## src/rtl/drp_arbiter.sv

```systemverilog
// Two-master round-robin DRP arbiter between the AXI-to-DRP bridge (master 0), the eye-scan
// sequencer (master 1) and the GTX DRP port. Define DRP_ARB_TIMEOUT_EN to enable the WAIT abort.
module drp_arbiter #(
    parameter int unsigned DRP_ADDR_WIDTH = 9,
    parameter int unsigned DRP_DATA_WIDTH = 16,
    parameter int unsigned TIMEOUT_CYCLES = 64
) (
    input  logic                          AXI_aclk,
    input  logic                          AXI_aresetn,
    input  logic [1:0]                    m_drp_en,
    input  logic [1:0]                    m_drp_we,
    input  logic [2*DRP_ADDR_WIDTH-1:0]   m_drp_addr,
    input  logic [2*DRP_DATA_WIDTH-1:0]   m_drp_di,
    output logic [2*DRP_DATA_WIDTH-1:0]   m_drp_do,
    output logic [1:0]                    m_drp_rdy,
    output logic                          drp_en,
    output logic                          drp_we,
    output logic [DRP_ADDR_WIDTH-1:0]     drp_addr,
    output logic [DRP_DATA_WIDTH-1:0]     drp_di,
    input  logic [DRP_DATA_WIDTH-1:0]     drp_do,
    input  logic                          drp_rdy,
    output logic                          busy,
    output logic [1:0]                    overrun,
    output logic                          drp_timeout
);

    typedef enum logic [1:0] {StIdle, StIssue, StWait} state_e;

    state_e state_q, state_d;

    logic [1:0]                           pend_q, pend_d;
    logic [1:0]                           grant_clr;
    logic [1:0]                           capture;
    logic                                 gnt_q, gnt_d, gnt_sel;
    logic                                 last_q, last_d;

    logic [1:0]                           lat_we_q;
    logic [1:0][DRP_ADDR_WIDTH-1:0]       lat_addr_q;
    logic [1:0][DRP_DATA_WIDTH-1:0]       lat_di_q;
    logic [1:0][DRP_ADDR_WIDTH-1:0]       m_addr;
    logic [1:0][DRP_DATA_WIDTH-1:0]       m_di;

    logic                                 drp_en_q, drp_en_d;
    logic                                 drp_we_q, drp_we_d;
    logic [DRP_ADDR_WIDTH-1:0]            drp_addr_q, drp_addr_d;
    logic [DRP_DATA_WIDTH-1:0]            drp_di_q, drp_di_d;
    logic [1:0][DRP_DATA_WIDTH-1:0]       m_do_q, m_do_d;
    logic [1:0]                           m_rdy_q, m_rdy_d;
    logic [1:0]                           overrun_q;

    assign m_addr  = m_drp_addr;
    assign m_di    = m_drp_di;

    // A strobe is only accepted into an empty slot; otherwise it is an overrun.
    assign capture = m_drp_en & ~pend_q;
    assign pend_d  = (pend_q & ~grant_clr) | capture;

    // Contention goes to whoever was not served last; reset value of last_q favours master 0.
    assign gnt_sel = (pend_q == 2'b11) ? ~last_q : pend_q[1];

`ifdef DRP_ARB_TIMEOUT_EN
    localparam logic [15:0] TermCount = 16'(TIMEOUT_CYCLES - 1);

    logic [15:0] cnt_q, cnt_d;
    logic        timeout_q, timeout_d;
`else
    logic [31:0] unused_timeout_cfg;
    assign unused_timeout_cfg = TIMEOUT_CYCLES;
`endif

    always_comb begin
        state_d    = state_q;
        gnt_d      = gnt_q;
        last_d     = last_q;
        grant_clr  = '0;
        drp_en_d   = 1'b0;
        drp_we_d   = 1'b0;
        drp_addr_d = drp_addr_q;
        drp_di_d   = drp_di_q;
        m_do_d     = m_do_q;
        m_rdy_d    = '0;
`ifdef DRP_ARB_TIMEOUT_EN
        cnt_d      = cnt_q;
        timeout_d  = 1'b0;
`endif
        unique case (state_q)
            StIdle: begin
                if (|pend_q) begin
                    gnt_d              = gnt_sel;
                    last_d             = gnt_sel;
                    grant_clr[gnt_sel] = 1'b1;
                    drp_en_d           = 1'b1;
                    drp_we_d           = lat_we_q[gnt_sel];
                    drp_addr_d         = lat_addr_q[gnt_sel];
                    drp_di_d           = lat_di_q[gnt_sel];
                    state_d            = StIssue;
                end
            end
            StIssue: begin
                state_d = StWait;
`ifdef DRP_ARB_TIMEOUT_EN
                cnt_d   = '0;
`endif
            end
            StWait: begin
                if (drp_rdy) begin
                    m_rdy_d[gnt_q] = 1'b1;
                    m_do_d[gnt_q]  = drp_do;
                    state_d        = StIdle;
                end
`ifdef DRP_ARB_TIMEOUT_EN
                else if (cnt_q == TermCount) begin
                    m_rdy_d[gnt_q] = 1'b1;
                    m_do_d[gnt_q]  = '1;
                    timeout_d      = 1'b1;
                    state_d        = StIdle;
                end else begin
                    cnt_d = cnt_q + 16'd1;
                end
`endif
            end
            default: state_d = StIdle;
        endcase
    end

    always_ff @(posedge AXI_aclk or negedge AXI_aresetn) begin
        if (!AXI_aresetn) begin
            state_q    <= StIdle;
            pend_q     <= '0;
            gnt_q      <= 1'b0;
            last_q     <= 1'b1;
            drp_en_q   <= 1'b0;
            drp_we_q   <= 1'b0;
            drp_addr_q <= '0;
            drp_di_q   <= '0;
            m_do_q     <= '0;
            m_rdy_q    <= '0;
            overrun_q  <= '0;
        end else begin
            state_q    <= state_d;
            pend_q     <= pend_d;
            gnt_q      <= gnt_d;
            last_q     <= last_d;
            drp_en_q   <= drp_en_d;
            drp_we_q   <= drp_we_d;
            drp_addr_q <= drp_addr_d;
            drp_di_q   <= drp_di_d;
            m_do_q     <= m_do_d;
            m_rdy_q    <= m_rdy_d;
            overrun_q  <= overrun_q | (m_drp_en & pend_q);
        end
    end

    always_ff @(posedge AXI_aclk or negedge AXI_aresetn) begin
        if (!AXI_aresetn) begin
            lat_we_q   <= '0;
            lat_addr_q <= '0;
            lat_di_q   <= '0;
        end else begin
            for (int i = 0; i < 2; i++) begin
                if (capture[i]) begin
                    lat_we_q[i]   <= m_drp_we[i];
                    lat_addr_q[i] <= m_addr[i];
                    lat_di_q[i]   <= m_di[i];
                end
            end
        end
    end

`ifdef DRP_ARB_TIMEOUT_EN
    always_ff @(posedge AXI_aclk or negedge AXI_aresetn) begin
        if (!AXI_aresetn) begin
            cnt_q     <= '0;
            timeout_q <= 1'b0;
        end else begin
            cnt_q     <= cnt_d;
            timeout_q <= timeout_d;
        end
    end

    assign drp_timeout = timeout_q;
`else
    assign drp_timeout = 1'b0;
`endif

    assign drp_en    = drp_en_q;
    assign drp_we    = drp_we_q;
    assign drp_addr  = drp_addr_q;
    assign drp_di    = drp_di_q;
    assign m_drp_do  = m_do_q;
    assign m_drp_rdy = m_rdy_q;
    assign overrun   = overrun_q;
    assign busy      = (state_q != StIdle) | (|pend_q);

endmodule

```

## config.mk

```make
export PLATFORM = asap7
export DESIGN_NAME = drp_arbiter
export DESIGN_NICKNAME = d
export VERILOG_FILES = /design/src/rtl/drp_arbiter.sv
export SDC_FILE = /design/constraint.sdc
export NUM_CORES = 1
export LEC_CHECK = 0
export ABC_CLOCK_PERIOD_IN_PS = 330
export BUFFER_PORTS_ARGS = -buffer_cell BUFx2_ASAP7_75t_R
export CORE_MARGIN = 1
export CORE_UTILIZATION = 45
export CORNER = WC
export CTS_BUF_LIST = BUFx2_ASAP7_75t_R BUFx4_ASAP7_75t_R BUFx8_ASAP7_75t_R
export CTS_CLUSTER_SIZE = 40
export DETAILED_ROUTE_END_ITERATION = 10
export PLACE_DENSITY = 0.71
export SETUP_SLACK_MARGIN = 5.0
export SLEW_MARGIN = 10
export SYNTH_ARGS = -nofsm -noshare
export SYNTH_HDL_FRONTEND = slang
export SYNTH_SLANG_ARGS = --single-unit
```

## constraint.sdc

```tcl
# times in ps, capacitances in fF
create_clock -name AXI_aclk -period 330 [get_ports AXI_aclk]
set_input_delay 16.5 -clock AXI_aclk [delete_from_list [all_inputs] [get_ports AXI_aclk]]
set_output_delay 16.5 -clock AXI_aclk [all_outputs]
set_load 1 [all_outputs]
```

# Word-level counts from Yosys, hierarchy flattened

Cells that the tools add are included.

$lt $le $gt $ge: 4
Equality and inequality tests: 5
Muxes and demuxes: 25
Bitwise operators: 9
Reduce and logical (&&, ||, !) cells: 8

Operator list:

| cell                                                                         | count |
|---|---|
| 16-bit two-way mux                                                           | 3 |
| 32-bit bitwise mux                                                           | 1 |
| 9-bit two-way mux                                                            | 2 |
| 16-bit demux with 1-bit select                                               | 1 |
| 2-bit two-way mux                                                            | 6 |
| 1-bit two-way mux                                                            | 9 |
| 2-bit AND                                                                    | 3 |
| 2-bit case mux with 3 select lines                                           | 1 |
| 2-bit AND reduction                                                          | 3 |
| 2-bit equality test, second input constant                                   | 2 |
| 1-bit by 2-bit less-than comparator with 1-bit output, second input constant | 2 |
| 2-bit inequality test, second input constant                                 | 2 |
| 2-bit inverter                                                               | 2 |
| 2-bit bitwise OR                                                             | 2 |
| 1-bit demux with 1-bit select                                                | 2 |
| 2-bit by 1-bit equality test with 1-bit output, second input constant        | 1 |
| 1-bit >= comparator, second input constant                                   | 2 |
| 1-bit logical AND                                                            | 2 |
| 2-bit logical NOT                                                            | 1 |
| 2-bit nonzero test                                                           | 1 |
| 2-bit OR reduction                                                           | 1 |
| 1-bit inverter                                                               | 1 |
| 1-bit bitwise OR                                                             | 1 |

Flip-flop bits (word level): 121
Input port bits: 73
Output and inout port bits: 65

# Longest topological paths before layout

Gate-level depths: netlist of the first run.

Depth in word-level cells: 11
Gate-level depth with buffers: 6
Mapped depth without buffers: 4

# Worst setup path after synthesis of the first run

OpenSTA, ideal clock, no wires.

Path kind: register to register
Start point: register state_q[0]
End point: register drp_addr_q[0] (netlist: drp_addr[0])
Data arrival time: 320.1 ps
Slack: -24.5 ps
Cell stages (with the launch flop): 6
Buffers on the path: 2
Period minus slack after synthesis: 354.5 ps
Cell sequence: DFFASRHQNx1 > NAND2x1 > BUFx3 > BUFx3 > OA21x2 > AO31x2

Longest elaborated chain between the ends: 2

Ends and longest elaborated chain:

| item                          | line | source |
|---|---|---|
| start, declared               | 29   | `state_e state_q, state_d;` |
| start signal, assigned        | 128  | `state_q <= StIdle;` |
| start signal, assigned        | 140  | `state_q <= state_d;` |
| 2-bit logical NOT             | 86   | `unique case (state_q)` |
| 2-bit AND reduction (no line) | --   |  |
| end signal, assigned          | 146  | `drp_addr_q <= drp_addr_d;` |
| end, declared                 | 45   | `logic [DRP_ADDR_WIDTH-1:0] drp_addr_q, drp_addr_d;` |

Every way passes these cells.
A chain may end at the register's enable or synchronous reset.

# Worst setup path in the final report of the first run

Start point: register state_q[1]
End point: register drp_we_q (netlist: drp_we)

Longest elaborated chain between the ends: 2

Ends and longest elaborated chain:

| item                 | line | source |
|---|---|---|
| 2-bit logical NOT    | 86   |  |
| 1-bit two-way mux    | 86   |  |
| net drp_we_d         | 44   | `logic drp_we_q, drp_we_d;` |
| end signal, assigned | 145  | `drp_we_q <= drp_we_d;` |
| end, declared        | 44   |  |

The timed path passes the listed nets, and every way through them passes these cells.

==> results of run 1 <==
layout make-up:
| class | instances | share of cell area (%) |
|---|---|---|
| inverters | 98 | 3.40 |
| clock buffers | 22 | 2.78 |
| multi-input cells | 293 | 25.2 |
| repair buffers | 400 | 26.1 |
| tie cells | 122 | 4.15 |
| flip-flops and latches | 121 | 35.7 |
| clock inverters | 8 | 0.442 |
| well taps | 100 | 2.27 |
timing repair:
action	in CTS	in global routing
pin swaps	11	22
hold buffers	172	15
endpoints found under the setup margin	45	117
endpoints found under the hold margin	133	15
gates cloned	9	8
setup buffers	11	10
Yosys cell counts, drive strengths merged:
| master | count | area, µm² |
|---|---|---|
| OA21 | 54 | 5.51 |
| AND2 | 1 | 0.146 |
| INV | 98 | 4.34 |
| NOR2 | 3 | 0.379 |
| TIEHI | 1 | 0.0437 |
| AOI21 | 1 | 0.117 |
| NAND2 | 30 | 2.74 |
| OR3 | 28 | 2.45 |
| BUF | 47 | 3.89 |
| AO31 | 25 | 5.83 |
| OA211 | 1 | 0.117 |
| OR4 | 2 | 0.219 |
| AO21 | 58 | 5.07 |
| AND5 | 31 | 3.62 |
| OAI21 | 29 | 3.38 |
| OR5 | 1 | 0.117 |
| DFFASRHQN | 121 | 45.9 |
| AND3 | 27 | 2.36 |
| TIELO | 1 | 0.0437 |
through the flow:
step                worst slack [ps]  util [%]
global route                   -49.4      69.2
floorplan                      -21.2         -
finish                         -35.2      69.2
detailed placement              1.71      56.5
CTS                            -29.5      67.1
global placement                9.76      56.5
flip-flops by register name, indices dropped and copies added, names as in the netlist:
signal and flops:
drp_en 1, overrun 2, lat_we_q 2, lat_addr_q 18, last_q 1, drp_we 1
m_drp_rdy 2, drp_addr 9, m_drp_do 32, state_q 2, pend_q 2, gnt_q 1
drp_di 16, lat_di_q 32
power breakdown:
part	internal, mW	total (mW)	switching (mW)
combinational	0.586	1.10	0.513
sequential	0.580	0.662	0.0811
clock	0.168	0.293	0.126
total	1.33	2.05	0.719
logic make-up (layout without fill, tap and decap cells):
logic type      count (synthesis)  after routing  synth area share (%)
simple gates                  123            125                  13.9
buf+inv                       145            528                  9.55
compound gates                168            168                  23.2
flops                         121            121                  53.2
other cells                     2            122                 0.101
critical path, stage by stage, from the launching register on:
cell	delay [ps]
DFFASRHQNx1	91
NAND2x1	27
BUFx6f	31
BUFx2	33
BUFx12f	30
NOR2x2	36
BUFx12f	42
AND3x1	37
how the worst max path moves through the flow:
stage	start	end	depth (start not counted)
after CTS	state_q[1]	busy	4
after detailed placement	state_q[1]	drp_we	5
after global routing	state_q[1]	drp_we	7
final	state_q[1]	drp_we	7
after global placement	state_q[1]	drp_we	5
after floorplan	state_q[0]	drp_addr[0]	5
cell usage in the layout, fill, tap and decap left out, types with 2 or more instances in the layout:
cell         synthesis  final
NAND2x1             28     27
NOR2x2               2      3
INVx2                2      8
BUFx8                0     19
AND3x1              27     27
INVx1               95     93
AND5x1              31     31
BUFx4                0      2
OA21x2              54     54
AO21x1              58     58
AO31x2              25     25
BUFx12f              0      7
OR3x1               28     28
OAI21x1             29     29
INVx3                1      3
BUFx2               37    343
BUFx6f               5     35
BUFx4f               1      2
DFFASRHQNx1        121    121
NAND2x2              2      4
BUFx3                4     12
TIEHIx1              1    121
layer usage:
| layer | vias up | wire, µm |
|---|---|---|
| M6 | 0 | 0 |
| M5 | 0 | 62 |
| M4 | 69 | 275 |
| M1 | 2756 | - |
| M7 | - | 0 |
| M3 | 573 | 1170 |
| M2 | 3950 | 738 |
==> impl_results.md, run 1 <==
* Total gr overflow at 0
* GR Util M2 at 22.8%
* Power Total at 2.05 mW
* Grt peak-use layer: M2
* First-pass GRT wire length at 3320 µm
* Final #Nets at 1,126
* Die Wd at 15.8 µm
* Critical path peak fanout at 10
* Power Dens Cells at 16,000 mW/mm²
* Largest net degree at the start of global routing at 43
* DRC at 0
* Placed insts at 909
* Vias/cell at 6.31
* Min-Delay Endpoint: lat_addr_q[9]
* Filler cells at 840
* Crit path launch type: flip-flop
* Ant diodes at 0
* Slew Limit Fails at 0
* Maxcap violations at 0
* Final worst slack at -35.2 ps
* Die ar. at 251 µm²
* Clk_skew at 8.48 ps
* Peak VDD IR at 0.00450 V
* Status: complete, but fails checks
* Initial core utilization at 46.4%
* RSZ-0062 raised after global routing: true
* # port buffers at 136
* Global routing usage on M4 at 3.61%
* Num CTS Buffers at 17
* Flip-flop and latch area at 45.9 µm²
* Final Hold Vio Count at 0
* RR Endpoint: drp_we
* Worst hold-check path type: in -> reg
* Clock latency at the later pin of the worst-skew pair at 115 ps
* Mean area per synthesized cell at 0.154 µm²
* Routing usage on M3 at 22.1%
* Root buf cell: BUFx4
* Yosys reg bits at 121
* Drt initial violations at 247
* Htree depth at 4
* Final Non-Filler Cells at 1,164
* Post-synthesis cell count at 559
* Number of global-route vias before repair at 6,717
* CP arrival at 446 ps
* Clock Sinks at 121
* Hold slack at 6.46 ps
* CTS tree: done
* Clock slew at reported path FFs at 23 ps
* Via count at 7,348
* Worst R2R Path Depth at 7
* Layout area overhead at 49.1%
* Placement Rows at 50
* Final WL at 2250 µm
* Setup_tns at -1727 ps
* I/O pin cnt at 138
* Crit end category: flip-flop
* Reg2Reg Setup Slack at -35 ps
* Share of layout cells above drive strength 1 at 49.2%
* Critical Path RT at 411 ps
* Area occupied by multi-input gates at 32.4 µm²
* GP Congestion at 0.584
* Synth warn at 1
* Final min period at 365 ps
* Final period utilization at 111%
* DR pass1 iterations at 4
* Sequential area share after synthesis at 53.2%
* Setup violations, final at 101
* Max Root-Sink Buffers at 2
* F_max at 2.74 GHz
* Finished layout cell area at 129 µm²
* GR Util All Layers at 10.4%
* Slew @ Worst Pin at 126 ps
* Static Leak at 1270 nW
* Core area at 186 µm²
* Post-DRT Antenna Nets at 0
* Post-synth cell types at 27
* Post-synthesis cell area at 86.3 µm²
* Critical path class: reg -> reg
* Placed inst area at 105 µm²
* DP Wirelength at 1380 µm
* RR Startpoint: state_q[1]
* Failing checks: setup timing
* DR WL/cell at 1.93 µm
* Worst Min Path Start: m_drp_addr[9]
* Hold path depth at 5
* Relative slew slack at 60.7%
* Die H at 15.8 µm
Power figures use the tool's default switching activity.
==> inputs of run 2 (changes only) <==
--- a/config.mk
+++ b/config.mk
@@ -6,14 +6,13 @@
 export NUM_CORES = 1
 export LEC_CHECK = 0
 export ABC_CLOCK_PERIOD_IN_PS = 330
-export BUFFER_PORTS_ARGS = -buffer_cell BUFx2_ASAP7_75t_R
 export CORE_MARGIN = 1
 export CORE_UTILIZATION = 45
 export CORNER = WC
 export CTS_BUF_LIST = BUFx2_ASAP7_75t_R BUFx4_ASAP7_75t_R BUFx8_ASAP7_75t_R
 export CTS_CLUSTER_SIZE = 40
 export DETAILED_ROUTE_END_ITERATION = 10
-export PLACE_DENSITY = 0.71
+export DONT_BUFFER_PORTS = 1
 export SETUP_SLACK_MARGIN = 5.0
 export SLEW_MARGIN = 10
 export SYNTH_ARGS = -nofsm -noshare
==> run 2 against run 1 <==
  * The run still ends with setup timing unresolved
  * Global-route usage is 0.86 points lower
  * Register-to-register slack better by 20 ps
  * Core utilization is 2.6 points lower
  * Wire length is 1.5% lower
  * Critical endpoint unchanged
==> impl_results.md, run 2 (synthesized netlist as in run 1, its figures left out) <==
* Maxcap violations at 0
* Vias/cell at 6.51
* Finished layout cell area at 124 µm²
* Status: complete, but fails checks
* Routing usage on M3 at 20.4%
* Clock latency at the later pin of the worst-skew pair at 113 ps
* Drt initial violations at 166
* Post-DRT Antenna Nets at 0
* Critical path class: reg -> reg
* Clock slew at reported path FFs at 24 ps
* First-pass GRT wire length at 3040 µm
* Grt peak-use layer: M3
* Layout area overhead at 43.5%
* DRC at 0
* DR pass1 iterations at 5
* Die Wd at 15.8 µm
* Power Dens Cells at 16,200 mW/mm²
* CP arrival at 426 ps
* Reg2Reg Setup Slack at -15 ps
* Placed inst area at 94.1 µm²
* RSZ-0062 raised after global routing: true
* Most frequent cells in the layout: BUFx2 (272), DFFASRHQNx1 (121), TIEHIx1 (121)
* Global routing usage on M4 at 3.37%
* Relative slew slack at 21.5%
* CTS tree: done
* Final core occ at 66.6%
* Critical Path RT at 411 ps
* Static Leak at 1200 nW
* DR WL/cell at 2.03 µm
* Core area at 186 µm²
* Final period utilization at 105%
* Slew Limit Fails at 0
* Clock Sinks at 121
* DP Wirelength at 1240 µm
* WL M3 at 1150 µm
* Clk_skew at 7.41 ps
* Via count at 7,098
* Die H at 15.8 µm
* F_max at 2.90 GHz
* Slew @ Worst Pin at 251 ps
* Final WL at 2210 µm
* Num CTS Buffers at 17
* Htree depth at 4
* Placement Rows at 50
* Final #Nets at 1,051
* Placed insts at 763
* # port buffers at 0
* GP Congestion at 0.562
* I/O pin cnt at 138
* Total gr overflow at 0
* Critical path peak fanout at 5
* Wire length on M4 at 233 µm
* Pre-CTS setup slack at -2.30 ps
* Largest net degree at the start of global routing at 121
* Number of global-route vias before repair at 6,072
* Share of layout cells above drive strength 1 at 45.8%
* Power Total at 2.00 mW
* Final min period at 345 ps
* Failing checks: setup timing
* Final worst slack at -15.4 ps
* GR Util All Layers at 9.57%
* Hold slack at 6.84 ps
* Final Hold Vio Count at 0
* Crit path launch type: flip-flop
* GR Util M2 at 20.1%
* Peak VDD IR at 0.00458 V
* Worst hold-check path type: in -> reg
* Setup violations, final at 40
* Max Root-Sink Buffers at 2
* Initial core utilization at 46.4%
* Ant diodes at 0
* WL M2 at 741 µm
* Die ar. at 251 µm²
* Setup_tns at -306 ps
* Crit end category: flip-flop
* Root buf cell: BUFx4
* Final Non-Filler Cells at 1,091
* Filler cells at 905
* Commonest non-fill, non-tap cell in the layout: BUFx2
run 2: report_power, final:
group          internal (mW)  leakage [nW]  switching (mW)
clock                  0.167          77.4           0.135
sequential             0.580           292          0.0779
combinational          0.541           828           0.502
run 2: final cells by class:
cell class	instances	area [µm²]	share of cell area [%]
well taps	100	2.92	2.36
inverters	98	4.36	3.52
tie cells	122	5.34	4.31
clock inverters	12	0.889	0.719
flip-flops and latches	121	45.9	37.1
clock buffers	20	3.43	2.77
multi-input cells	291	32.9	26.6
repair buffers	327	28.0	22.6
run 2: critical path: stages, from the launching register on:
cell and delay, ps:
DFFASRHQNx1 93, NAND2x1 25, BUFx10 39, BUFx3 30, NOR2x2 24, BUFx6f 36, BUFx12f 28, AND3x1 35
run 2: metal layers:
| metal | part of all wire (%) | vias to the layer above |
|---|---|---|
| M2 | 33 | 3905 |
| M7 | 0 | - |
| M6 | 0 | 0 |
| M1 | - | 2606 |
| M5 | 4.0 | 0 |
| M4 | 11 | 91 |
| M3 | 52 | 496 |
run 2: repair_timing:
item	in CTS	in global routing
hold buffers	164	101
pin swaps	5	8
hold endpoints to repair	212	40
setup endpoints to repair	68	90
setup buffers	10	8
cloned	2	11
run 2: path summary, 6_finish.rpt:
check / to / start / cells past startpoint
max: drp_we / state_q[1] / 7
min: pend_q[0] / m_drp_en[0] / 5
max reg2reg: drp_we / state_q[1] / 7
min reg2reg: m_drp_do[29] / m_drp_do[29] / 1
max in group asynchronous: m_drp_do[27] / AXI_aresetn / 6
min in group asynchronous: last_q / AXI_aresetn / 6
==> inputs of run 3 (changes only) <==
--- a/config.mk
+++ b/config.mk
@@ -5,6 +5,7 @@
 export SDC_FILE = /design/constraint.sdc
 export NUM_CORES = 1
 export LEC_CHECK = 0
+export ABC_AREA = 1
 export ABC_CLOCK_PERIOD_IN_PS = 330
 export CORE_MARGIN = 1
 export CORE_UTILIZATION = 45
==> run 3 against run 2 <==
  * The run still ends with setup timing unresolved
  * Via count is 6.1% lower
  * Core utilization up 0.086 points
  * Critical path type unchanged
  * Setup slack worse by 6.5 ps
==> impl_results.md, run 3 <==
* Synth top area cells: DFFASRHQNx1 (54%), OAI21x1 (15%), NAND3x1 (6.0%), INVx1 (4.7%), OA21x2 (3.1%)
* Die Wd at 15.8 µm
* Clock slew at reported path FFs at 23 ps
* Top-count cell post-synth: DFFASRHQNx1
* Die ar. at 250 µm²
* Mean area per synthesized cell at 0.157 µm²
* Power Dens Cells at 15,300 mW/mm²
* Top cells by count, synth: DFFASRHQNx1 (121), OAI21x1 (111), INVx1 (92)
* RSZ-0062 raised after global routing: true
* Ant diodes at 0
* Post-synthesis cell count at 546
* GP Congestion at 0.539
* Synth warn at 1
* Final #Nets at 1,060
* Slew Limit Fails at 0
* Layout area overhead at 44.6%
* Total gr overflow at 0
* Drt initial violations at 80
* Commonest non-fill, non-tap cell in the layout: BUFx2
* Number of global-route vias before repair at 5,784
* Share of layout cells above drive strength 1 at 44.1%
* Pre-CTS setup slack at 3.86 ps
* First-pass GRT wire length at 2840 µm
* Slew @ Worst Pin at 265 ps
* Core area at 186 µm²
* Yosys reg bits at 121
* Root buf cell: BUFx4
* Post-synth top area share at 53.5%
* Vias/cell at 6.06
* Final period utilization at 107%
* Sequential area share after synthesis at 53.5%
* Leading area contributor after synthesis: DFFASRHQNx1
* Crit path launch type: flip-flop
* Final WL at 2050 µm
* Setup_tns at -566 ps
* Maxcap violations at 0
* Static Leak at 1230 nW
* Clk_skew at 7.84 ps
* Status: complete, but fails checks
* Peak VDD IR at 0.00483 V
* Num CTS Buffers at 17
* # port buffers at 0
* Worst hold-check path type: in -> reg
* DP Wirelength at 1200 µm
* DR WL/cell at 1.87 µm
* DR pass1 iterations at 5
* Critical Path RT at 411 ps
* Clock latency at the later pin of the worst-skew pair at 115 ps
* Clock Sinks at 121
* DRC at 0
* Crit end category: flip-flop
* Post-synthesis async set-or-reset flop share at 100%
* F_max at 2.84 GHz
* Max Root-Sink Buffers at 2
* Placement Rows at 50
* Failing checks: setup timing
* Critical path peak fanout at 15
* Final min period at 352 ps
* CTS tree: done
* Initial core utilization at 46.1%
* Setup violations, final at 60
* Final Hold Vio Count at 0
* Post-synth cell types at 23
* Relative slew slack at 17.1%
* CP arrival at 433 ps
* Htree depth at 4
* I/O pin cnt at 138
* Final core occ at 66.7%
* Most frequent cells in the layout: BUFx2 (286), DFFASRHQNx1 (121), TIEHIx1 (121)
* Via count at 6,665
* Post-DRT Antenna Nets at 0
* Die H at 15.8 µm
* Largest net degree at the start of global routing at 121
* Ys flop type: DFFASRHQNx1
* GR Util All Layers at 8.99%
* Critical path class: reg -> reg
* Post-synthesis cell area at 85.7 µm²
* Final worst slack at -21.9 ps
==> run 3: stage by stage <==
step / total power, mW / hold slack, ps / instance area [µm²] / instances
6_report: 1.90 / 3.47 / 124 / 1099
5_1_grt: 1.97 / -2.40 / 124 / 1099
4_1_cts: 1.80 / -68.4 / 110 / 952
3_5_place_dp: 1.43 / -8.57 / 93.1 / 755
3_3_place_gp: 1.42 / -8.70 / 93.1 / 755
2_1_floorplan: 1.35 / -26.3 / 91.1 / 666
==> run 3: report_power, final <==
group          total (mW)  internal [mW]  leakage [nW]  switching, mW
registers           0.681          0.590           293         0.0912
clock network       0.289          0.153          71.9          0.136
logic               0.929          0.421           864          0.507
==> run 3: path summary, 6_finish.rpt <==
check,startpoint,slack [ps],endpoint,cells past startpoint
max,pend_q[0],-22,drp_we,5
min,m_drp_addr[14],3,lat_addr_q[14],5
max reg2reg,pend_q[0],-22,drp_we,5
min reg2reg,m_drp_do[11],82,m_drp_do[11],1
max in group asynchronous,AXI_aresetn,179,lat_di_q[23],6
min in group asynchronous,AXI_aresetn,9,last_q,6
==> run 3: area by class of cell <==
cell class	count	area [µm²]
clock buffer	18	3.08
tie	122	5.34
inverter	94	4.17
clock inverter	13	0.962
sequential	121	45.9
fill	875	62.0
tap	100	2.92
multi-input combinational	298	33.9
timing repair buffer	333	27.7
==> run 3: logic make-up (layout without fill, tap and decap cells) <==
kind of cell    Yosys count  count (layout)  synth area share, %
buf+inv                 130             458                 9.07
simple gates            125             130                 15.9
compound gates          168             168                 21.4
flops                   121             121                 53.5
other cells               2             122                0.102
==> run 3: layer usage <==
metal,routed length (µm),global-route usage (%),vias to the layer above
M1,-,-,2504
M2,709,18.8,3647
M3,1060,18.5,427
M4,199,3.78,87
M5,84,3.04,0
M6,0,0,0
M7,0,0,-
==> run 3: worst max-delay path, stage by stage (launching register included) <==
cell         delay (ps)
DFFASRHQNx1         111
BUFx3                44
OAI21x1              46
BUFx6f               56
AND2x4               33
OA21x2               28
==> run 3: repair_timing <==
action                                 4_1_cts  5_1_grt
setup endpoints to repair                   17       76
endpoints found under the hold margin      212       81
pin swaps                                    7       21
gates cloned                                 0       14
hold buffers                               160      128
setup buffers                                6       11
